$ cat src/rtl/mul_arbiter.sv
// Round-robin arbiter sharing one pipelined Q2.22 multiplier among NREQ requesters, with tag-tracked result routing.
// Latency: issue one cycle after handshake; response one cycle after mul_valid_out (MUL_LAT + 2 from handshake).
// Backpressure: one-hot combinational req_ready, none while flushing; the multiplier side has no backpressure.
module mul_arbiter #(
    parameter int NREQ    = 4,
    parameter int MUL_LAT = 15
) (
    input  logic                               clk,
    input  logic                               rst_n,
    input  logic [NREQ-1:0]                    req_valid,
    input  logic [24*NREQ-1:0]                 req_a,
    input  logic [24*NREQ-1:0]                 req_b,
    output logic [NREQ-1:0]                    req_ready,
    output logic [23:0]                        mul_a,
    output logic [23:0]                        mul_b,
    output logic                               mul_valid_in,
    input  logic [23:0]                        mul_p,
    input  logic                               mul_valid_out,
    output logic [NREQ-1:0]                    resp_valid,
    output logic [23:0]                        resp_p,
    input  logic                               flush,
    output logic                               busy,
    output logic [$clog2(MUL_LAT+1)-1:0]       inflight,
    output logic                               err,
    input  logic                               err_clr
);

    localparam int IW = (NREQ > 1) ? $clog2(NREQ) : 1;
    localparam int CW = $clog2(MUL_LAT + 1);

    localparam logic [0:0] ST_RUN   = 1'b0;
    localparam logic [0:0] ST_FLUSH = 1'b1;

    logic [0:0]         state_q, state_d;
    logic [CW-1:0]      cnt_q, cnt_d;
    logic [IW-1:0]      rr_q, rr_d;
    logic [NREQ-1:0]    gnt;
    logic [IW-1:0]      gnt_idx;
    logic               gnt_any;
    logic [IW-1:0]      sel;
    logic [23:0]        iss_a, iss_b;

    logic               mul_valid_in_q;
    logic [IW-1:0]      iss_idx_q;
    logic [23:0]        mul_a_q, mul_b_q;
    logic [MUL_LAT-1:0] tag_vld_q;
    logic [IW-1:0]      tag_idx_q [MUL_LAT];
    logic [CW-1:0]      inflight_q, inflight_d;
    logic               err_q, err_d;
    logic [NREQ-1:0]    resp_valid_q, resp_dec;
    logic [23:0]        resp_p_q;

    logic               in_run, flush_enter, tag_out_vld, ret_match, mismatch;
    logic [IW-1:0]      tag_out_idx;

    assign in_run      = (state_q == ST_RUN);
    assign flush_enter = flush & in_run;
    assign tag_out_vld = tag_vld_q[MUL_LAT-1];
    assign tag_out_idx = tag_idx_q[MUL_LAT-1];
    assign ret_match   = in_run & mul_valid_out & tag_out_vld;
    assign mismatch    = in_run & (mul_valid_out != tag_out_vld);

    // Round-robin search from rr_q; only requesters presenting valid can be granted.
    always_comb begin
        gnt     = '0;
        gnt_idx = '0;
        gnt_any = 1'b0;
        sel     = '0;
        if (in_run) begin
            for (int k = 0; k < NREQ; k++) begin
                sel = IW'((int'(rr_q) + k) % NREQ);
                if (!gnt_any && req_valid[sel]) begin
                    gnt_any  = 1'b1;
                    gnt[sel] = 1'b1;
                    gnt_idx  = sel;
                end
            end
        end
    end

    // Operand mux for the granted requester.
    always_comb begin
        iss_a = '0;
        iss_b = '0;
        for (int k = 0; k < NREQ; k++) begin
            if (gnt[k]) begin
                iss_a = req_a[k*24 +: 24];
                iss_b = req_b[k*24 +: 24];
            end
        end
    end

    // Owner decode of the tag leaving the pipe.
    always_comb begin
        resp_dec = '0;
        for (int k = 0; k < NREQ; k++) begin
            resp_dec[k] = (tag_out_idx == IW'(k));
        end
    end

    // RUN/FLUSH sequencing; a flush while already flushing restarts the drain window.
    always_comb begin
        state_d = state_q;
        cnt_d   = cnt_q;
        if (in_run) begin
            if (flush) begin
                state_d = ST_FLUSH;
                cnt_d   = CW'(MUL_LAT);
            end
        end else if (flush) begin
            cnt_d = CW'(MUL_LAT);
        end else if (cnt_q <= CW'(1)) begin
            state_d = ST_RUN;
            cnt_d   = '0;
        end else begin
            cnt_d = cnt_q - CW'(1);
        end
    end

    // Occupancy: count up when an op enters the tag pipe, down when a valid tag leaves it
    // (a tag leaving without its strobe is flagged as an error and retired anyway).
    always_comb begin
        if (flush_enter) begin
            inflight_d = '0;
        end else begin
            inflight_d = inflight_q + CW'(mul_valid_in_q) - CW'(tag_out_vld);
        end
        err_d = mismatch | (err_q & ~err_clr);
        rr_d  = gnt_any ? IW'((int'(gnt_idx) + 1) % NREQ) : rr_q;
    end

    // Control state, pointer, occupancy and error flag.
    always_ff @(posedge clk or negedge rst_n) begin
        if (!rst_n) begin
            state_q    <= ST_RUN;
            cnt_q      <= '0;
            rr_q       <= '0;
            inflight_q <= '0;
            err_q      <= 1'b0;
        end else begin
            state_q    <= state_d;
            cnt_q      <= cnt_d;
            rr_q       <= rr_d;
            inflight_q <= inflight_d;
            err_q      <= err_d;
        end
    end

    // Issue register; operands hold when nothing is granted.
    always_ff @(posedge clk or negedge rst_n) begin
        if (!rst_n) begin
            mul_valid_in_q <= 1'b0;
            iss_idx_q      <= '0;
            mul_a_q        <= '0;
            mul_b_q        <= '0;
        end else begin
            mul_valid_in_q <= gnt_any;
            if (gnt_any) begin
                iss_idx_q <= gnt_idx;
                mul_a_q   <= iss_a;
                mul_b_q   <= iss_b;
            end
        end
    end

    // Tag pipe fed from the issue register so the tag exits together with mul_valid_out.
    // Entering FLUSH kills every older tag; the op granted in the flush cycle enters afterwards and survives.
    always_ff @(posedge clk or negedge rst_n) begin
        if (!rst_n) begin
            tag_vld_q <= '0;
            for (int k = 0; k < MUL_LAT; k++) begin
                tag_idx_q[k] <= '0;
            end
        end else begin
            if (flush_enter) begin
                tag_vld_q <= '0;
            end else begin
                tag_vld_q <= {tag_vld_q[MUL_LAT-2:0], mul_valid_in_q};
            end
            tag_idx_q[0] <= iss_idx_q;
            for (int k = 1; k < MUL_LAT; k++) begin
                tag_idx_q[k] <= tag_idx_q[k-1];
            end
        end
    end

    // Response register routed to the tag owner.
    always_ff @(posedge clk or negedge rst_n) begin
        if (!rst_n) begin
            resp_valid_q <= '0;
            resp_p_q     <= '0;
        end else begin
            resp_valid_q <= ret_match ? resp_dec : '0;
            if (ret_match) begin
                resp_p_q <= mul_p;
            end
        end
    end

    assign req_ready    = gnt;
    assign mul_valid_in = mul_valid_in_q;
    assign mul_a        = mul_a_q;
    assign mul_b        = mul_b_q;
    assign resp_valid   = resp_valid_q;
    assign resp_p       = resp_p_q;
    assign inflight     = inflight_q;
    assign err          = err_q;
    assign busy         = (state_q == ST_FLUSH) | (inflight_q != '0);

endmodule

$ cat config.mk
export PLATFORM = asap7
export DESIGN_NAME = mul_arbiter
export DESIGN_NICKNAME = d
export VERILOG_FILES = /design/src/rtl/mul_arbiter.sv
export SDC_FILE = /design/constraint.sdc
export NUM_CORES = 1
export LEC_CHECK = 0
export BUFFER_PORTS_ARGS = -buffer_cell BUFx2_ASAP7_75t_R
export CAP_MARGIN = 40
export CORE_MARGIN = 0.75
export CORE_UTILIZATION = 40
export CORNER = BC
export CTS_CLUSTER_SIZE = 8
export DETAILED_ROUTE_END_ITERATION = 10
export PLACE_DENSITY = 0.7
export SLEW_MARGIN = 30
export SYNTH_ARGS = -nofsm -noshare
export SYNTH_HDL_FRONTEND = slang
export SYNTH_SLANG_ARGS = --single-unit
export TNS_END_PERCENT = 20
$ cat constraint.sdc
# times in ps, capacitances in fF
create_clock -name clk -period 210 [get_ports clk]
set_clock_uncertainty 10 [all_clocks]
set_input_delay 42 -clock clk [delete_from_list [all_inputs] [get_ports clk]]
set_output_delay 42 -clock clk [all_outputs]
set_load 1 [all_outputs]
$ cat asap7_excerpts/config.mk
# Some lines of asap7/config.mk
# A value set with ?= is a default, which the design's own settings replace.
export DONT_USE_CELLS          = *x1p*_ASAP7* *xp*_ASAP7*
export DONT_USE_CELLS          += SDF* ICG*
export IO_PLACER_H             ?= M4
export IO_PLACER_V             ?= M5
export PLACE_DENSITY ?= 0.60
export MIN_ROUTING_LAYER       ?= M2
export MIN_CLK_ROUTING_LAYER   ?= M4
export MAX_ROUTING_LAYER       ?= M7
$ cat asap7_excerpts/tech.lef
# Some lines of asap7/lef/asap7_tech_1x_201209.lef
LAYER M2
  TYPE ROUTING ;
  DIRECTION HORIZONTAL ;
  WIDTH 0.018 ;
  PITCH 0.045 0.036 ;
END M2
LAYER M3
  TYPE ROUTING ;
  DIRECTION VERTICAL ;
  PITCH 0.036 ;
  WIDTH 0.018 ;
END M3
LAYER M4
  TYPE ROUTING ;
  DIRECTION HORIZONTAL ;
  PITCH 0.048 ;
  WIDTH 0.024 ;
END M4
LAYER M5
  TYPE ROUTING ;
  DIRECTION VERTICAL ;
  PITCH 0.048 ;
  WIDTH 0.024 ;
END M5
LAYER M6
  TYPE ROUTING ;
  DIRECTION HORIZONTAL ;
  PITCH 0.064 ;
  WIDTH 0.032 ;
END M6
LAYER M7
  TYPE ROUTING ;
  DIRECTION VERTICAL ;
  PITCH 0.064 ;
  WIDTH 0.032 ;
  TYPE ROUTING ;
  DIRECTION VERTICAL ;
END M7
# Some lines of asap7/lef/asap7sc7p5t_28_R_1x_220121a.lef
SITE asap7sc7p5t
  CLASS CORE ;
  SIZE 0.054 BY 0.270 ;
END asap7sc7p5t
$ cat asap7_excerpts/setRC.tcl
# Some lines of asap7/setRC.tcl
# kohm/um and fF/um, for estimates until the routed wires are extracted.
set_layer_rc -layer M2 -resistance 4.62311E-02 -capacitance 1.84542E-01
set_layer_rc -layer M3 -resistance 3.63251E-02 -capacitance 1.53955E-01
set_layer_rc -layer M4 -resistance 2.03083E-02 -capacitance 1.89434E-01
set_layer_rc -layer M5 -resistance 1.93005E-02 -capacitance 1.71593E-01
set_layer_rc -layer M6 -resistance 1.18619E-02 -capacitance 1.76146E-01
set_layer_rc -layer M7 -resistance 1.25311E-02 -capacitance 1.47030E-01
set_wire_rc -signal -resistance 3.23151E-02 -capacitance 1.73323E-01
set_wire_rc -clock -resistance 5.13971E-02 -capacitance 1.44549E-01
$ cat asap7_excerpts/cells.lib
/* Parts of the Liberty data used for synthesis and timing (excerpt, values as in the source).
   Cells: for some kinds of gate, the type with the most total area after synthesis. Some cells of
   the worst setup path after synthesis are included. Some of that path's arcs have their delay
   table, in full. Where several tables fit an arc's edges, the slowest sets its delay; tables that
   set no delay on this path are left out. Further tables are examples, with their first few index
   points only. Units and nominal conditions, the same in each file, are given once. Everything else
   is left out. */
/* asap7/lib/NLDM/asap7sc7p5t_AO_RVT_FF_nldm_211120.lib.gz */
library (asap7sc7p5t_AO_RVT_FF_nldm_211120) {
  delay_model : table_lookup;
  capacitive_load_unit (1,ff);
  leakage_power_unit : "1pW";
  time_unit : "1ps";
  voltage_unit : "1V";
  nom_temperature : 0;
  nom_voltage : 0.77;
  operating_conditions (PVT_0P77V_0C) {
    process : 1;
    temperature : 0;
    voltage : 0.77;
  }
  cell (AO21x1_ASAP7_75t_R) {
    area : 0.08748;
    leakage_power () {
      value : 82.0151;
    }
    pin (Y) {
      direction : output;
      function : "(A1 * A2) + (B)";
      max_capacitance : 46.08;
    }
    pin (A1) {
      direction : input;
      capacitance : 0.620008;
      rise_capacitance : 0.620008;
      fall_capacitance : 0.611597;
    }
    pin (A2) {
      direction : input;
      capacitance : 0.634173;
      rise_capacitance : 0.634173;
      fall_capacitance : 0.634001;
    }
    pin (B) {
      direction : input;
      capacitance : 0.634463;
      rise_capacitance : 0.626818;
      fall_capacitance : 0.634463;
    }
  }
}
/* asap7/lib/NLDM/asap7sc7p5t_INVBUF_RVT_FF_nldm_220122.lib.gz */
library (asap7sc7p5t_INVBUF_RVT_FF_nldm_211120) {
  lu_table_template (delay_template_7x7_x1) {
    variable_1 : input_net_transition;
    variable_2 : total_output_net_capacitance;
  }
  cell (BUFx6f_ASAP7_75t_R) {
    area : 0.1458;
    pin (Y) {
      direction : output;
      function : "A";
      max_capacitance : 184.32;
      timing () {
        related_pin : "A";
        timing_sense : positive_unate;
        timing_type : combinational;
        cell_fall (delay_template_7x7_x1) {
          index_1 ("5, 10, 20, 40, 80, 160, 320");
          index_2 ("2.88, 5.76, 11.52, 23.04, 46.08, 92.16, 184.32");
          values ( \
            "11.6621, 13.293, 16.0337, 20.8956, 30.1405, 48.369, 84.7359", \
            "13.3651, 14.9841, 17.745, 22.5971, 31.841, 50.0699, 86.4332", \
            "16.4406, 18.0847, 20.795, 25.6444, 34.9128, 53.1437, 89.5148", \
            "20.8547, 22.59, 25.426, 30.38, 39.6808, 57.9089, 94.2168", \
            "27.0463, 28.9333, 31.9833, 37.1106, 46.4456, 64.7215, 101.006", \
            "35.7222, 37.8226, 41.1084, 46.4533, 55.8543, 74.0139, 110.301", \
            "48.2373, 50.5824, 54.2681, 60.1279, 69.7688, 87.9994, 124.265" \
          );
        }
      }
    }
    pin (A) {
      direction : input;
      capacitance : 1.33316;
      rise_capacitance : 1.33316;
      fall_capacitance : 1.32962;
    }
  }
  cell (INVx1_ASAP7_75t_R) {
    area : 0.04374;
    leakage_power () {
      value : 32.6162;
    }
    pin (Y) {
      direction : output;
      function : "!A";
      max_capacitance : 46.08;
    }
    pin (A) {
      direction : input;
      capacitance : 0.683716;
      rise_capacitance : 0.683678;
      fall_capacitance : 0.683716;
    }
  }
}
/* asap7/lib/NLDM/asap7sc7p5t_OA_RVT_FF_nldm_211120.lib.gz */
library (asap7sc7p5t_OA_RVT_FF_nldm_211120) {
  lu_table_template (delay_template_7x7_x1) {
    variable_1 : input_net_transition;
    variable_2 : total_output_net_capacitance;
  }
  cell (OA211x2_ASAP7_75t_R) {
    area : 0.11664;
    pin (Y) {
      direction : output;
      function : "(A1 * B * C) + (A2 * B * C)";
      max_capacitance : 92.16;
      timing () {
        related_pin : "B";
        timing_sense : positive_unate;
        timing_type : combinational;
        when : "(A1 * A2 * C)";
        cell_fall (delay_template_7x7_x1) {
          index_1 ("5, 10, 20, 40, 80, 160, 320");
          index_2 ("1.44, 2.88, 5.76, 11.52, 23.04, 46.08, 92.16");
          values ( \
            "25.5709, 28.4498, 33.0229, 40.6906, 54.6497, 81.6411, 135.344", \
            "27.1545, 30.0301, 34.6137, 42.2793, 56.2518, 83.2508, 136.919", \
            "30.2822, 33.1619, 37.7473, 45.4664, 59.4371, 86.4662, 140.152", \
            "37.2423, 40.0897, 44.6696, 52.339, 66.1468, 93.1346, 146.809", \
            "48.6831, 51.7503, 56.5542, 64.3494, 78.3568, 105.297, 158.872", \
            "65.2794, 68.6959, 73.9071, 82.1731, 96.3258, 123.216, 176.919", \
            "90.0987, 93.9446, 99.7867, 108.586, 123.282, 150.49, 204.032" \
          );
        }
      }
    }
    pin (A1) {
      direction : input;
      capacitance : 0.541166;
      rise_capacitance : 0.536639;
      fall_capacitance : 0.541166;
    }
    pin (A2) {
      direction : input;
      capacitance : 0.570419;
      rise_capacitance : 0.570067;
      fall_capacitance : 0.570419;
    }
    pin (B) {
      direction : input;
      capacitance : 0.437017;
      rise_capacitance : 0.437017;
      fall_capacitance : 0.430291;
    }
    pin (C) {
      direction : input;
      capacitance : 0.447261;
      rise_capacitance : 0.447261;
      fall_capacitance : 0.439142;
    }
  }
  cell (OA31x2_ASAP7_75t_R) {
    area : 0.2187;
    leakage_power () {
      value : 137.086;
    }
    pin (Y) {
      direction : output;
      function : "(A1 * B1) + (A2 * B1) + (A3 * B1)";
      max_capacitance : 92.16;
    }
    pin (A1) {
      direction : input;
      capacitance : 0.976859;
      rise_capacitance : 0.958731;
      fall_capacitance : 0.976859;
    }
    pin (A2) {
      direction : input;
      capacitance : 0.981166;
      rise_capacitance : 0.965254;
      fall_capacitance : 0.981166;
    }
    pin (A3) {
      direction : input;
      capacitance : 1.15869;
      rise_capacitance : 1.15869;
      fall_capacitance : 1.1571;
    }
    pin (B1) {
      direction : input;
      capacitance : 0.556164;
      rise_capacitance : 0.556164;
      fall_capacitance : 0.54864;
    }
  }
}
/* asap7/lib/NLDM/asap7sc7p5t_SIMPLE_RVT_FF_nldm_211120.lib.gz */
library (asap7sc7p5t_SIMPLE_RVT_FF_nldm_250407) {
  cell (AND3x1_ASAP7_75t_R) {
    area : 0.08748;
    cell_leakage_power : 64.4823;
    leakage_power () {
      value : 64.4823;
    }
    pin (Y) {
      direction : output;
      function : "(A * B * C)";
      max_capacitance : 46.08;
    }
    pin (A) {
      direction : input;
      capacitance : 0.653322;
      rise_capacitance : 0.652422;
      fall_capacitance : 0.653322;
    }
    pin (B) {
      direction : input;
      capacitance : 0.612447;
      rise_capacitance : 0.612447;
      fall_capacitance : 0.601276;
    }
    pin (C) {
      direction : input;
      capacitance : 0.645417;
      rise_capacitance : 0.645417;
      fall_capacitance : 0.633478;
    }
  }
}
/* asap7/lib/NLDM/asap7sc7p5t_SEQ_RVT_FF_nldm_220123.lib */
library (asap7sc7p5t_SEQ_RVT_FF_nldm_220123) {
  power_lut_template (passive_power_template_7x1) {
    variable_1 : input_transition_time;
  }
  cell (DFFASRHQNx1_ASAP7_75t_R) {
    area : 0.37908;
    leakage_power () {
      value : 190.671;
    }
    pin (QN) {
      direction : output;
      function : "IQN";
      max_capacitance : 46.08;
    }
    pin (CLK) {
      direction : input;
      capacitance : 0.503152;
      rise_capacitance : 0.503152;
      fall_capacitance : 0.502958;
      internal_power () {
        when : "(!D * !RESETN * !SETN * !QN)";
        rise_power (passive_power_template_7x1) {
          index_1 ("5, 10, 20");
          values ( \
            "0.3345, 0.32966, 0.324972" \
          );
        }
      }
    }
    pin (D) {
      direction : input;
      capacitance : 0.623429;
      rise_capacitance : 0.623429;
      fall_capacitance : 0.620511;
    }
    pin (RESETN) {
      direction : input;
      capacitance : 0.802909;
      rise_capacitance : 0.802909;
      fall_capacitance : 0.800303;
    }
    pin (SETN) {
      direction : input;
      capacitance : 1.16446;
      rise_capacitance : 1.16211;
      fall_capacitance : 1.16446;
    }
    ff (IQN,IQNN) {
      clear : "!SETN";
      clocked_on : "CLK";
      next_state : "!D";
      preset : "!RESETN";
    }
  }
}
The excerpt's cells in the synthesized netlist
- instances and area (cell ; number ; total area (um^2)):
    DFFASRHQNx1 ; 136 ; 51.555
    OA31x2 ; 49 ; 10.716
    AND3x1 ; 100 ; 8.748
    AO21x1 ; 82 ; 7.173
    INVx1 ; 125 ; 5.468
    BUFx6f ; 4 ; 0.583
    OA211x2 ; 3 ; 0.350
    types not in the excerpt (32) ; 200 ; 22.249
    total ; 699 ; 106.842

Slew, load and delay along the worst setup path after synthesis
No wires, ideal clock.
- kind: in2out
- arrival at the input port: 42.0 ps
- arcs (cell ; pins ; edges ; slew at the input (ps) ; fanout ; load capacitance (fF) ; arc delay (ps) ; arrival at the output (ps)):
    BUFx3 ; A to Y ; fall to fall ; 0.0 ; 10 ; 7.90 ; 16.7 ; 58.7
    OA211x2 ; B to Y ; fall to fall ; 16.2 ; 1 ; 0.54 ; 27.3 ; 86.0
    OA211x2 ; A1 to Y ; fall to fall ; 9.0 ; 1 ; 1.33 ; 23.0 ; 108.9
    BUFx6f ; A to Y ; fall to fall ; 11.0 ; 6 ; 5.48 ; 15.1 ; 124.1
    BUFx12f ; A to Y ; fall to fall ; 8.1 ; 10 ; 14.13 ; 15.7 ; 139.7
    BUFx12f ; A to Y ; fall to fall ; 10.7 ; 10 ; 6.28 ; 14.2 ; 153.9
    AND2x2 ; B to Y ; fall to fall ; 6.8 ; 1 ; 1.00 ; 13.8 ; 167.7
- data arrival time: 167.7 ps
- required time: 158.0 ps
- setup slack: -9.7 ps

==> run metrics <==
worst slew pin tran=between 80 and 90 ps; failing checks=negative setup slack; CP cell instances=BUFx3 -> AOI221x1 -> OAI22x1 -> BUFx3 -> AND2x4 -> BUFx6f; top cells by count, synth=DFFASRHQNx1 (136), INVx1 (125), AND3x1 (100); Yosys reg bits=about 140; Data arrival, critical path=209 ps; Bufs and invs on worst path=3; critical path type=flip-flop to output port; placed cell count=1,247; Avg WL per Cell=approximately 2.0 µm; vias in the first global route=around 9,300; via count=9,651; P per Cell Area=18,000 mW/mm²; crit path max fanout=3; GPL Wtd Cong=0.573; cell with the most instances after synthesis=DFFASRHQNx1; CTS sink count=~140; cells after synthesis=699; setup ws final=-51.3 ps; placed instance area=138 µm²; leakage power=around 77 nW; final wirelength=3030 µm; global-route wire length before repair=about 4600 µm; Slew Limit Fails=0; top cell type's share of synthesized area=0.483; TritonCTS clock tree=built; drt initial violations=between 200 and 300; GRT overflow=0; Distinct cells, synth=39; Max-Cap Viols=0; later-pin clock latency in the skew report=~63 ps; fill count=roughly 1,300; total of warnings raised by yosys=1; H-Tree Depth=4; RSZ-0062 raised after global routing=yes; Post-Route Setup TNS=-1233 ps; Rows=60; CP Launch Type=flip-flop; overall routing resource usage=0.113; Syn Area/Cell=0.153 µm²; DRC=0; Die ar.=318 µm²; asr flop ratio synth=1.00; ratio of final minimum period to clock period=1.24; Top delay family on crit path=flip-flops; final hold violations=0; Top Ports=312; Initial Util=0.404; pre-CTS setup slack=-9.33 ps; 1st-pass router iterations=4; Worst setup EP type=output port; leading area contributor after synthesis=DFFASRHQNx1; required time of the critical path=158 ps; slowest cell delay on critical path=49 ps; clk buf depth=2; clock transition at the registers of the reported paths=13 ps; DR vias/cell=6.49; Slowest cell on crit path=DFFASRHQNx1; Hold WC Path Type=input port to flip-flop; Finished Layout Cells=between 1,000 and 1,500; synthesized area=~110 µm²; total CTS buffers=17; PortBufs=311; die extent in y=between 15 and 20 µm; # nets final=1,581; Detail Placement HPWL=~2100 µm; top cells by area, synth=DFFASRHQNx1 (48%), OA31x2 (10%), AND3x1 (8.2%), AO21x1 (6.7%), AO221x1 (6.1%); FMAX=~3800 MHz; CP dominant cell by count=BUFx3; largest net degree at the start of global routing=49; register-to-register setup slack=-29 ps; Core Area=264 µm²; die width=roughly 18 µm; outcome=complete, but fails checks; root buffer cell=BUFx4; Final min period=approximately 260 ps; Detail Route Antenna Nets=0; Design Area, Final=161 µm²; Final Util=0.609; diodes inserted=0; sequential-to-total area share from yosys stat=0.483; Worst VDD drop=7730 µV; fraction of layout cells with a size suffix above 1=0.498; setup violators final=53; top_reg_cell synth=DFFASRHQNx1; normalized max-slew margin=0.742; Layout area overhead=50.6%
[flip-flops by register name, indices dropped and copies added (netlist names), 2 cells and up]
name         cells
iss_idx_q        2
tag_out_idx      2
rr_q             2
tag_vld_q       15
tag_idx_q       28
resp_valid       4
inflight         4
resp_p          24
mul_a           24
mul_b           24
cnt_q            4
[metrics by stage]
step                      hold WS [ps]  total power, W
after floorplan                   15.1         0.00149
after global placement            21.0         0.00177
after detailed placement          21.3         0.00178
after CTS                        0.135         0.00288
after global routing            -0.162         0.00298
final                             2.39         0.00289
[path summary, 6_finish.rpt]
check / end / startpoint / cells after the start
max: req_ready[2] / rr_q[0] / 6
min: mul_b[1] / req_b[25] / 3
max reg2reg: mul_a[5] / rr_q[0] / 8
min reg2reg: tag_idx_q[2] / tag_idx_q[4] / 1
max in group asynchronous: mul_b[19] / rst_n / 4
min in group asynchronous: tag_idx_q[27] / rst_n / 4
[worst reg2reg max path, stage delays in order (launching register included)]
cell and delay (ps):
DFFASRHQNx1 49, BUFx3 19, AO21x1 16, NAND2x1 7
OA211x2 25, BUFx3 22, BUFx12f 21, AND3x1 32
OA31x2 22
[cell usage in the layout (no fill, tap or decap), types with 2 or more instances in the layout]
master	netlist	routed
OA22x2	2	2
CKINVDCx6p67	0	2
AO221x1	45	45
OA211x2	3	3
BUFx2	40	499
OA31x2	49	49
BUFx3	9	39
INVx2	2	2
INVx1	125	124
OAI22x1	2	2
AND3x1	100	100
NOR2x1	40	40
AO32x1	3	3
INVx5	0	6
AO21x1	82	82
TIEHIx1	1	136
XOR2x2	2	2
CKINVDCx5p33	0	4
AOI221x1	3	3
BUFx10	0	18
BUFx12f	5	2
BUFx6f	4	20
OR2x2	3	3
NAND2x1	2	2
AND2x4	1	3
OA21x2	2	2
OR3x1	3	3
AND2x2	14	12
XNOR2x2	4	4
DFFASRHQNx1	136	136
INVx4	0	2
OAI21x1	2	2
AOI211x1	2	2
[per-layer routing]
metal	vias up	GRT usage	wire [µm]
M7	-	0	0
M6	0	0	0
M5	2	0.0320	142
M4	179	0.0486	415
M3	870	0.233	1490
M2	5034	0.241	989
M1	3566	-	-
[kinds of logic (layout without fill, tap and decap cells)]
family	Yosys count	count (layout)	synth area share
flip-flops	136	136	0.483
AO/OA/AOI/OAI	198	198	0.258
AND/OR/NAND/NOR	169	169	0.141
other	1	136	0.000409
buffers and inverters	188	722	0.108
adder cells (fa/ha/maj)	1	1	0.00191
XOR/XNOR	6	6	0.00901
[final cells by class]
class	count	area, µm²	area share
inverters	128	5.73	0.0356
multi-input cells	374	44.0	0.274
flip-flops and latches	136	51.6	0.320
repair buffers	562	43.6	0.271
well taps	120	3.50	0.0217
clock inverters	14	2.97	0.0185
tie cells	136	5.95	0.0370
clock buffers	18	3.54	0.0220
[what timing repair did]
item | 4_1_cts | 5_1_grt
endpoints found under the hold margin | 94 | 16
gates resized for setup | 16 | 8
hold buffers | 179 | 16
setup buffers | 9 | 6
pin swaps | 6 | 16
setup endpoints to repair | 50 | 55
[where the power goes]
group / internal [W] / total (W) / switching (W)
combinational: 0.000496 / 0.000867 / 0.000370
clock: 0.000528 / 0.00101 / 0.000483
sequential: 0.000941 / 0.00101 / 0.0000714
(Power assumes the default switching activity.)
